--- src/rtl/grid_nav_ctrl.sv ---
// grid_nav_ctrl: edge-triggered grid mover with wall map and saturating move counter.
// Define GRID_WRAP_EN to wrap off-edge moves instead of rejecting them.
module grid_nav_ctrl #(
    parameter int X_W        = 3,
    parameter int Y_W        = 2,
    parameter int GRID_MAX_X = 7,
    parameter int GRID_MAX_Y = 3,
    parameter int START_X    = 7,
    parameter int START_Y    = 3,
    parameter logic [2**(X_W+Y_W)-1:0] WALL_MAP = '0,
    parameter int CNT_W      = 8
) (
    input  logic                 clk_50MHz_i,
    input  logic                 rst_async_la_i,
    input  logic [3:0]           key_in,
    input  logic                 enable_move,
    output logic [Y_W+X_W-1:0]   address,
    output logic [X_W-1:0]       posx,
    output logic [Y_W-1:0]       posy,
    output logic                 move_o,
    output logic                 bump_o,
    output logic                 busy_o,
    output logic [CNT_W-1:0]     move_count
);

    typedef enum logic [2:0] {IDLE, EVAL, COMMIT, REJECT, HOLD} state_t;

    localparam logic [X_W:0] MAX_X = GRID_MAX_X[X_W:0];
    localparam logic [Y_W:0] MAX_Y = GRID_MAX_Y[Y_W:0];
    localparam logic [X_W:0] ONE_X = (X_W+1)'(1);
    localparam logic [Y_W:0] ONE_Y = (Y_W+1)'(1);
    localparam logic [CNT_W-1:0] ONE_C = CNT_W'(1);

    state_t             state_q, state_d;
    logic [3:0]         dir_q, dir_d;
    logic [X_W-1:0]     posx_q, posx_d;
    logic [Y_W-1:0]     posy_q, posy_d;
    logic               move_q, move_d;
    logic               bump_q, bump_d;
    logic               busy_q, busy_d;
    logic [CNT_W-1:0]   cnt_q, cnt_d;
    logic               sync1_q, sync1_d;
    logic               en_s_q, en_s_d;
    logic               en_d_q, en_d_d;

    logic               rise;
    logic               dir_ok;
    logic               ok;
    logic [X_W:0]       tx;
    logic [Y_W:0]       ty;

    assign rise = en_s_q & ~en_d_q;

    // Target is one bit wider than the coordinate so under/overflow is visible
    always_comb begin
        tx     = {1'b0, posx_q};
        ty     = {1'b0, posy_q};
        dir_ok = 1'b1;
        case (dir_q)
            4'd2:    ty = ty - ONE_Y;
            4'd8:    ty = ty + ONE_Y;
            4'd4:    tx = tx - ONE_X;
            4'd6:    tx = tx + ONE_X;
            default: dir_ok = 1'b0;
        endcase
`ifdef GRID_WRAP_EN
        if (tx > MAX_X) tx = (dir_q == 4'd4) ? MAX_X : '0;
        if (ty > MAX_Y) ty = (dir_q == 4'd2) ? MAX_Y : '0;
`endif
        ok = dir_ok && (tx <= MAX_X) && (ty <= MAX_Y)
             && !WALL_MAP[{ty[Y_W-1:0], tx[X_W-1:0]}];
    end

    always_comb begin
        sync1_d = enable_move;
        en_s_d  = sync1_q;
        en_d_d  = en_s_q;
        state_d = state_q;
        dir_d   = dir_q;
        posx_d  = posx_q;
        posy_d  = posy_q;
        move_d  = 1'b0;
        bump_d  = 1'b0;
        cnt_d   = cnt_q;
        case (state_q)
            IDLE: begin
                if (rise) begin
                    dir_d   = key_in;
                    state_d = EVAL;
                end
            end
            EVAL: begin
                if (ok) begin
                    posx_d  = tx[X_W-1:0];
                    posy_d  = ty[Y_W-1:0];
                    move_d  = 1'b1;
                    if (cnt_q != '1) cnt_d = cnt_q + ONE_C;
                    state_d = COMMIT;
                end else begin
                    bump_d  = 1'b1;
                    state_d = REJECT;
                end
            end
            COMMIT:  state_d = HOLD;
            REJECT:  state_d = HOLD;
            HOLD:    if (!en_s_q) state_d = IDLE;
            default: state_d = IDLE;
        endcase
        busy_d = (state_d != IDLE);
    end

    always_ff @(posedge clk_50MHz_i or negedge rst_async_la_i) begin
        if (!rst_async_la_i) begin
            state_q <= IDLE;
            dir_q   <= '0;
            posx_q  <= START_X[X_W-1:0];
            posy_q  <= START_Y[Y_W-1:0];
            move_q  <= 1'b0;
            bump_q  <= 1'b0;
            busy_q  <= 1'b0;
            cnt_q   <= '0;
            sync1_q <= 1'b0;
            en_s_q  <= 1'b0;
            en_d_q  <= 1'b0;
        end else begin
            state_q <= state_d;
            dir_q   <= dir_d;
            posx_q  <= posx_d;
            posy_q  <= posy_d;
            move_q  <= move_d;
            bump_q  <= bump_d;
            busy_q  <= busy_d;
            cnt_q   <= cnt_d;
            sync1_q <= sync1_d;
            en_s_q  <= en_s_d;
            en_d_q  <= en_d_d;
        end
    end

    assign posx       = posx_q;
    assign posy       = posy_q;
    assign address    = {posy_q, posx_q};
    assign move_o     = move_q;
    assign bump_o     = bump_q;
    assign busy_o     = busy_q;
    assign move_count = cnt_q;

endmodule
--- config.mk ---
export PLATFORM = asap7
export DESIGN_NAME = grid_nav_ctrl
export DESIGN_NICKNAME = d
export VERILOG_FILES = /design/src/rtl/grid_nav_ctrl.sv
export SDC_FILE = /design/constraint.sdc
export NUM_CORES = 1
export LEC_CHECK = 0
export ABC_CLOCK_PERIOD_IN_PS = 310
export BUFFER_PORTS_ARGS = -buffer_cell BUFx4_ASAP7_75t_R
export CORE_ASPECT_RATIO = 0.75
export CORE_MARGIN = 1.2
export CORE_UTILIZATION = 35
export CORNER = BC
export CTS_CLUSTER_DIAMETER = 30
export DETAILED_ROUTE_END_ITERATION = 7
export PLACE_DENSITY = 0.68
export RECOVER_POWER = 50
export SLEW_MARGIN = 20
export SYNTH_ARGS = -nofsm -noshare
export SYNTH_HDL_FRONTEND = slang
export SYNTH_SLANG_ARGS = --single-unit
--- constraint.sdc ---
# times in ps, capacitances in fF
create_clock -name clk_50MHz_i -period 310 [get_ports clk_50MHz_i]
set_input_delay 62 -clock clk_50MHz_i [delete_from_list [all_inputs] [get_ports clk_50MHz_i]]
set_output_delay 62 -clock clk_50MHz_i [all_outputs]
set_load 1 [all_outputs]
==> results.cfg, run 1 <==
[timing]
clock_skew_ps = 4.14
fin_crit_sh_pct = 82.5
rsz0062_at_grt = false
slew_headroom_pct = 70.4
hold_violations = 0
min_period_ps = 256
max_freq_ghz = 3.91
setup_viol = 0
tightest_slew_ps = 94.8
tns_ps = 0
slew_viol_final = 0
holdWs_ps = 25.1

[job]
maxCapViolations = 0

[critical_path]
cpPeakStageDelay_ps = 65
worstSetupPathType = reg2reg
critPathMaxFanout = 13
path_delay_family = flip-flops
reg2reg_to = posy[0]
timing.rr.start = dir_q[3]
cp_slowest_cell = DFFASRHQNx1
cp.buffers_inverters = 1
rrSetupSlack_ps = 54
crit_required_ps = 336
crit_chain = INVx1 -> OR4x2 -> FAx1 -> NAND2x1 -> OA21x2 -> OA31x2 -> AND4x2 -> XNOR2x2
crit_arrival_ps = 282
cp-end-kind = flip-flop
cp-start-kind = flip-flop
r2r_cells = 8

[drt]
avgViaCountPerCell = 5.45
wl_um = 306
postRouteAntennaNets = 0
dr.pass1.iters = 2
drt_iter0_drc = 26
post-route-drc-count = 0
wire_per_inst_um = 1.37
route.vias.total = 1221

[synth]
yosys.area.top_type = DFFASRHQNx1
yosysUniqueCellTypes = 31
synth-seq-cells = 26
netlist.area_leader.share_pct = 49.3
syn-cell-area_um2 = 20.0
ys_seq_area_share_pct = 49.3
yosys_warnings = 1
synthTopCellsByArea = DFFASRHQNx1 (49%), INVx1 (5.9%), XNOR2x2 (4.8%), XNOR2x1 (4.4%), AND3x1 (3.9%)
syn_inst = 131
syn_area_per_cell_um2 = 0.153

[grt]
grt_pass1_vias = 1116
grt_pass1_wl_um = 517
grt_max_degree = 27
use_m3_pct = 6.65
grt-ovfl-total = 0
top_usage_layer = M2
grt_use_total_pct = 4.01
use_m4_pct = 2.22
use_m2_pct = 10.1

[floorplan]
io_pins = 28
start_util_pct = 37.3
core_area_um2 = 53.7
rows = 23
fp.dieW_um = 11.1
die_y_um = 8.95
design.die.area_um2 = 99.5

[finish]
multi_input_area_um2 = 7.96
regArea_um2 = 9.86
final_cell_area_um2 = 24.6
finalNonFillerCells = 224
final_cell_mix = INVx1 (27), DFFASRHQNx1 (26), TIEHIx1 (26), BUFx4 (26), AND3x1 (9)
final_net_count = 187
diodes = 0
syn2layout_area_growth_pct = 23.0
final_common_cell = INVx1
fill_cells = 261
drive_gt1_share_pct = 32.0

[clock_tree]
insertion_delay_ps = 38
post-cts-setup-buffers = 0
numClockSinks = 26
cts_tree = done
htreeDepth = 1
numCtsBuffers = 3
cts_hold_repair.buffers = 0
ctsResizeCount = 0
cts.path.max_buffers = 2
root_buffer = BUFx2
clk_pin_slew_worst_paths_ps = 31

[power]
total_power_mw = 0.575
power_density_mw_per_mm2 = 23400
ir_drop_uv = 5430
power_leakage_nw = 11.6

[placed_design]
gp_congestion = 0.514
placed_cells = 220
postPlaceCellArea_um2 = 24.3
port-buffer-count = 27
dp_hpwl_um = 236

[hold_path]
whs_endpoint = en_s_d
holdPathStages = 1
hp-start = enable_move
hold_path.class = in2reg

[outcome]
status = finished clean
-- sequential cells by signal, summed over array words and instances, names as in the netlist --
register / count
move_count: 8
dir_q: 4
posx: 3
state_q: 3
posy: 2
bump_o: 1
busy_o: 1
en_d_d: 1
en_d_q: 1
en_s_d: 1
move_o: 1
-- metal layers --
metal | routed length (um) | up-vias | part of all wire [%]
M1 | - | 469 | -
M2 | 143 | 680 | 47
M3 | 124 | 62 | 41
M4 | 31 | 10 | 10
M5 | 7 | 0 | 2.3
M6 | 0 | 0 | 0
M7 | 0 | - | 0
-- worst reg2reg max path, stage delays in order (launching register included) --
cell and delay, ps:
DFFASRHQNx1 65, INVx1 20, OR4x2 18, FAx1 20, NAND2x1 12, OA21x2 18
OA31x2 37, AND4x2 34, XNOR2x2 21
-- metrics by stage --
| step | util [%] | setup WS (ps) |
|---|---|---|
| floorplan | - | 79.5 |
| global placement | 45.3 | 62.5 |
| detailed placement | 45.3 | 59.4 |
| CTS | 45.9 | 55.7 |
| global route | 45.8 | 46.4 |
| finish | 45.8 | 54.3 |
-- synth_stat cells, drive strengths merged --
master      n
AND2        3
AND3       12
AND4        5
AND5        2
AO21        6
AOI21       3
BUF        10
DFFASRHQN  26
FA          1
INV        27
NAND2       3
NAND3       1
NOR2        5
OA21        3
OA211       1
OA221       1
OA31        1
OR2         1
OR3         3
OR4         2
OR5         1
TIEHI       1
XNOR2      11
XOR2        2
-- logic make-up after synthesis --
group	after synthesis	share of synthesized area (%)
and+or+nand+nor	38	19.3
adders and majority gates	1	1.02
AOI/OAI and AO/OA	15	8.75
xor gates and xnor gates	13	10.8
DFF	26	49.3
buffers and inverters	37	10.6
other	1	0.219
-- final cells by class --
| cell class | instances | area share [%] |
|---|---|---|
| sequential | 26 | 40.1 |
| multi-input combinational | 67 | 32.4 |
| timing repair buffer | 28 | 11.4 |
| tap | 46 | 5.46 |
| inverter | 27 | 4.80 |
| tie | 26 | 4.63 |
| clock buffer | 3 | 0.890 |
| clock inverter | 1 | 0.297 |
-- worst max path at each step --
| stage | from | to | slack [ps] | depth (start not counted) |
|---|---|---|---|---|
| global route | dir_q[3] | posy[0] | 46 | 8 |
| global placement | dir_q[3] | move_count[1] | 63 | 8 |
| finish | dir_q[3] | posy[0] | 54 | 8 |
| detailed placement | dir_q[3] | move_count[1] | 59 | 8 |
| floorplan | dir_q[3] | move_count[6] | 79 | 10 |
| CTS | dir_q[3] | move_count[1] | 56 | 8 |
-- report_power, final --
| group | internal, mW | switching [mW] |
|---|---|---|
| logic | 0.173 | 0.133 |
| clock network | 0.0152 | 0.0393 |
| registers | 0.167 | 0.0477 |
| total | 0.355 | 0.220 |
Power figures use the tool's default switching activity.
==> run 2: changes to the inputs <==
Settings changed: ABC_AREA from default to 1, ABC_CLOCK_PERIOD_IN_PS 310 to 260, PLACE_DENSITY 0.68 to 0.67.
Clock period 310 ps to 260 ps, I/O delays scaled along.
==> run 2 against run 1 <==
  * Synthesized cell count increased by 31%
  * Sequential cell count unchanged
  * Via count increased by 23%
  * Critical path type unchanged
  * Largest power group unchanged
  * Critical path depth increased by 7
  * Core utilization up 0.28 points
  * Sequential power is 7% higher
  * Clock power rose by 22%
  * Combinational power up 59%
  * Largest cell class is now multi-input combinational cells
  * Register-to-register slack lost 42 ps
  * Global-route usage rose by 0.52 points
  * Critical endpoint is now move_count[2]
==> results.cfg, run 2 <==
[synth]
yosys_warnings = 1
synthTopCellsByArea = DFFASRHQNx1 (42%), NAND2x1 (7.4%), OAI21x1 (6.9%), NOR2x1 (6.7%), XOR2x2 (5.4%)
syn-cell-area_um2 = 23.6
synth_most_common_cell = INVx1
ys_seq_area_share_pct = 41.8
yosys.area.top_type = DFFASRHQNx1
synthTopCellsByCount = INVx1 (27), DFFASRHQNx1 (26), NAND2x1 (20), NOR2x1 (18), OAI21x1 (14)
syn_inst = 171
ys_async_sr_fraction_pct = 100
netlist.area_leader.share_pct = 41.8
yosysUniqueCellTypes = 24
syn_area_per_cell_um2 = 0.138
synth-seq-cells = 26
ys.flop_type = DFFASRHQNx1

[clock_tree]
cts_tree = done
numCtsBuffers = 3
insertion_delay_ps = 38
numClockSinks = 26
clk_pin_slew_worst_paths_ps = 34
cts_hold_repair.buffers = 0
htreeDepth = 1
cts.path.max_buffers = 2
root_buffer = BUFx2

[timing]
tns_ps = 0
setup_viol = 0
fin_crit_sh_pct = 95.4
hold_violations = 0
slew_headroom_pct = 71.0
max_freq_ghz = 4.03
rsz0062_at_grt = false
min_period_ps = 248
clock_skew_ps = 3.82
tightest_slew_ps = 92.7
slew_viol_final = 0
holdWs_ps = 13.3

[drt]
m4_length_um = 26
post-route-drc-count = 0
wl_um = 386
wl_m3_um = 167
dr.pass1.iters = 2
wire_per_inst_um = 1.39
avgViaCountPerCell = 5.42
route.vias.total = 1500
wl_m2_um = 173
postRouteAntennaNets = 0
drt_iter0_drc = 28

[placed_design]
port-buffer-count = 27
dp_hpwl_um = 301
gp_congestion = 0.544

[critical_path]
worstSetupPathType = reg2reg
rrSetupSlack_ps = 12
cp-start-kind = flip-flop
r2r_cells = 15
cp-end-kind = flip-flop
reg2reg_to = move_count[2]
crit_end = move_count[2]
crit_arrival_ps = 273
timing.rr.start = dir_q[2]
crit_required_ps = 286
critPathLaunch = dir_q[2]
critPathMaxFanout = 12

[finish]
syn2layout_area_growth_pct = 24.1
fill_cells = 326
final_net_count = 236
diodes = 0
final_cell_mix = INVx1 (26), DFFASRHQNx1 (26), TIEHIx1 (26), BUFx4 (26), NAND2x1 (20)
multi_input_area_um2 = 11.4
largest_register_ffs = 8
regArea_um2 = 9.86
drive_gt1_share_pct = 30.4

[grt]
grt_use_total_pct = 4.53
grt_pass1_wl_um = 650
grt-ovfl-total = 0
grt_max_degree = 27
grt_pass1_vias = 1391

[hold_path]
hold_path.class = in2reg

[outcome]
status = finished clean

[floorplan]
design.die.area_um2 = 113
io_pins = 28
rows = 25
core_area_um2 = 63.4
fp.dieW_um = 11.9
start_util_pct = 37.1
die_y_um = 9.51

[power]
ir_drop_uv = 5040
power_leakage_nw = 15.0
power_density_mw_per_mm2 = 26800

[job]
maxCapViolations = 0
[run 2: changes by cell type after synthesis, sizes merged, moves of 5 or more]
cell   before  now
NOR2        5   20
OAI21       0   14
INV        27   32
NAND2       3   22
XNOR2      11    0
NAND3       1    7
AOI21       3    9
XOR2        2    8
AND2        3    8
AND3       12    3
[run 2: repair_timing]
item                                    in CTS  in global routing
setup buffers                                0                  2
resized for setup                            0                  1
endpoints found under the setup margin       0                 12
[run 2: where the power goes]
group | internal, mW | switching [mW]
logic | 0.233 | 0.252
registers | 0.187 | 0.0441
clock network | 0.0182 | 0.0485
[run 2: how the worst min path moves through the flow]
stage / from / to / depth (start not counted)
after global placement: en_s_d / en_d_d / 1
after floorplan: rst_async_la_i / posx[0] / 0
after global routing: enable_move / en_s_d / 1
after CTS: enable_move / en_s_d / 1
after detailed placement: en_s_d / en_d_d / 1
final: enable_move / en_s_d / 1
[run 2: cell type report]
class | count | share of cell area, %
multi-input combinational | 103 | 39.0
sequential | 26 | 33.7
timing repair buffer | 36 | 12.2
inverter | 32 | 5.19
tap | 50 | 4.99
tie | 26 | 3.89
clock buffer | 3 | 0.748
clock inverter | 1 | 0.249
[run 2: layer usage]
metal	vias up	part of all wire (%)	GRT usage, %
M1	598	-	-
M4	18	6.7	1.19
M7	-	0	0
M6	0	0	0
M2	825	45	11.4
M5	0	4.9	2.27
M3	59	43	7.55
[run 2: worst max-delay path: stages, from the launching register on]
cell and delay (ps):
DFFASRHQNx1 53, INVx3 8, NAND2x2 14, NOR2x2 17, INVx2 9, FAx1 13, INVx1 14, NAND2x1 9
NAND2x1 10, AOI21x1 12, INVx2 8, OAI21x1 13, NOR2x2 13, BUFx6f 20, NAND2x1 9, AOI21x1 9
[run 2: per-stage QoR]
step	std cells	utilization [%]	cell area [um^2]	worst slack, ps	power (mW)
floorplan	196	-	24.7	-0.705	0.612
global placement	271	45.2	28.7	10.8	0.709
detailed placement	271	45.2	28.7	7.09	0.710
CTS	275	45.7	29.0	1.32	0.777
global route	277	46.1	29.2	1.39	0.821
finish	277	46.1	29.2	12.0	0.783
[run 2: cells by family (layout without fill, tap and decap cells)]
group           after synthesis  after routing  synth area share, %
fa+ha+maj                     1              1                0.866
compound gates               32             32                 14.8
xor+xnor                      8              8                 5.45
other cells                   1             26                0.186
simple gates                 62             62                 26.5
buf+inv                      41             72                 10.4
flops                        26             26                 41.8
==> run 3: changes to the inputs <==
Settings changed: CTS_BUF_LIST from default to BUFx8_ASAP7_75t_R, GPL_TIMING_DRIVEN from default to 0.
==> run 3 against run 2 <==
  * Sequential power about the same
  * Clock skew fell by 2.0 ps
  * Wire length grew 1.8%
  * Critical endpoint is now move_count[0]
==> results.cfg, run 3 (synthesis results as in run 2) <==
[clock_tree]
clk_pin_slew_worst_paths_ps = 14
cts_tree = done
root_buffer = BUFx8
htreeDepth = 1
numCtsBuffers = 3
cts.path.max_buffers = 2
insertion_delay_ps = 35
numClockSinks = 26
cts_hold_repair.buffers = 0

[timing]
min_period_ps = 247
clock_skew_ps = 1.83
max_freq_ghz = 4.04
slew_viol_final = 0
hold_violations = 0
holdWs_ps = 20.5
tns_ps = 0
tightest_slew_ps = 92.6
slew_headroom_pct = 71.1
setup_ws_ps = 12.7
setup_viol = 0
fin_crit_sh_pct = 95.1

[drt]
route.vias.total = 1533
wire_per_inst_um = 1.36
avgViaCountPerCell = 5.30
dr.pass1.iters = 2
postRouteAntennaNets = 0
drt_iter0_drc = 8
post-route-drc-count = 0
wl_um = 393

[job]
maxCapViolations = 0

[critical_path]
crit_arrival_ps = 270
reg2reg_to = move_count[0]
path_delay_family = simple AND/OR/NAND/NOR gates
crit_chain = INVx2 -> NAND2x2 -> NOR2x2 -> INVx2 -> FAx1 -> INVx1 -> NAND2x1 -> NAND2x1 -> AOI21x1 -> INVx2 -> OAI21x1 -> NOR2x2 -> BUFx3 -> NAND3x1 -> NAND2x1
crit_required_ps = 282
r2r_cells = 15
cp.depth = 15
cp-end-kind = flip-flop
cp-start-kind = flip-flop
worstSetupPathType = reg2reg
cpPeakStageDelay_ps = 47
cp.buffers_inverters = 5
critPathMaxFanout = 6
rrSetupSlack_ps = 13
timing.rr.start = dir_q[1]
crit_end = move_count[0]
critPathLaunch = dir_q[1]
cp_slowest_cell = DFFASRHQNx1

[power]
power_density_mw_per_mm2 = 28100
netSwitchingFraction_pct = 40.4
combPwrFrac_pct = 59.4
total_power_mw = 0.864
pwr-share-seq_pct = 27.1
ir_drop_uv = 6920
p_int_mw = 0.515
power_frac_clock_pct = 13.5
power_leakage_nw = 16.5
p_sw_mw = 0.349

[finish]
final_net_count = 248
finalNonFillerCells = 289
final_cell_mix = INVx1 (26), DFFASRHQNx1 (26), TIEHIx1 (26), BUFx4 (26), NAND2x1 (20)
fill_cells = 346
largest_register_ffs = 8
syn2layout_area_growth_pct = 30.7
drive_gt1_share_pct = 33.9
diodes = 0

[placed_design]
dp_hpwl_um = 298
placed_cells = 273
port-buffer-count = 27
gp_congestion = 0.518
post-place-ws_ps = -21.3

[grt]
grt_max_degree = 27
grt_use_total_pct = 4.50
grt_pass1_wl_um = 648
grt_pass1_vias = 1408
grt-ovfl-total = 0

[floorplan]
io_pins = 28
design.die.area_um2 = 113
rows = 25
start_util_pct = 37.1
die_y_um = 9.51
core_area_um2 = 63.4
fp.dieW_um = 11.9

[hold_path]
hp-start = enable_move
hold_path.class = in2reg

[outcome]
status = finished clean
==> run 3: cell types whose count changed in the layout (fill, tap and decap cells not counted), sizes merged <==
| cell | previous run | this run |
|---|---|---|
| BUF | 39 | 52 |
| INV | 33 | 32 |
==> run 3: worst min path at each step <==
stage,end,slack (ps),cells past startpoint
3_3_place_gp,en_d_d,32,1
4_1_cts,en_s_d,20,1
3_5_place_dp,en_d_d,32,1
6_report,en_s_d,21,1
5_1_grt,en_s_d,19,1
2_1_floorplan,posx[0],26,0
==> run 3: power groups by stage <==
stage	Sequential (mW)	Clock, mW	Combinational [mW]
after floorplan	0.246	0	0.366
after global placement	0.251	0	0.458
after detailed placement	0.253	0	0.461
after CTS	0.235	0.119	0.499
after global routing	0.238	0.123	0.539
final	0.234	0.117	0.513
==> run 3: area by class of cell <==
cell class              count  area, um^2  area share (%)
inverters                  32        1.52            4.92
well taps                  50        1.46            4.73
tie cells                  26        1.14            3.69
flip-flops and latches     26        9.86            32.0
repair buffers             39        3.78            12.3
plain buffers               9       0.948            3.08
clock buffers               4       0.700            2.27
multi-input cells         103        11.4            37.0
==> run 3: metrics by stage <==
stage          area [um^2]  utilization (%)
5_1_grt               30.8             48.6
4_1_cts               30.3             47.7
6_report              30.8             48.6
2_1_floorplan         24.7                -
3_5_place_dp          28.9             45.6
3_3_place_gp          28.9             45.6
==> run 3: layer usage <==
layer | share of wire, % | track usage [%] | vias up | wire, um
M1 | - | - | 622 | -
M2 | 44 | 11.1 | 835 | 174
M3 | 43 | 7.77 | 61 | 169
M4 | 8.7 | 1.40 | 15 | 34
M5 | 3.8 | 1.85 | 0 | 15
M6 | 0 | 0 | 0 | 0
M7 | 0 | 0 | - | 0
==> run 3: what timing repair did <==
action                                  CTS  global route
pin swaps                                 1             2
gates resized for setup                   0             1
endpoints found under the hold margin     0             0
cloned                                    0             0
endpoints found under the setup margin   14            11
setup buffers                             7             5
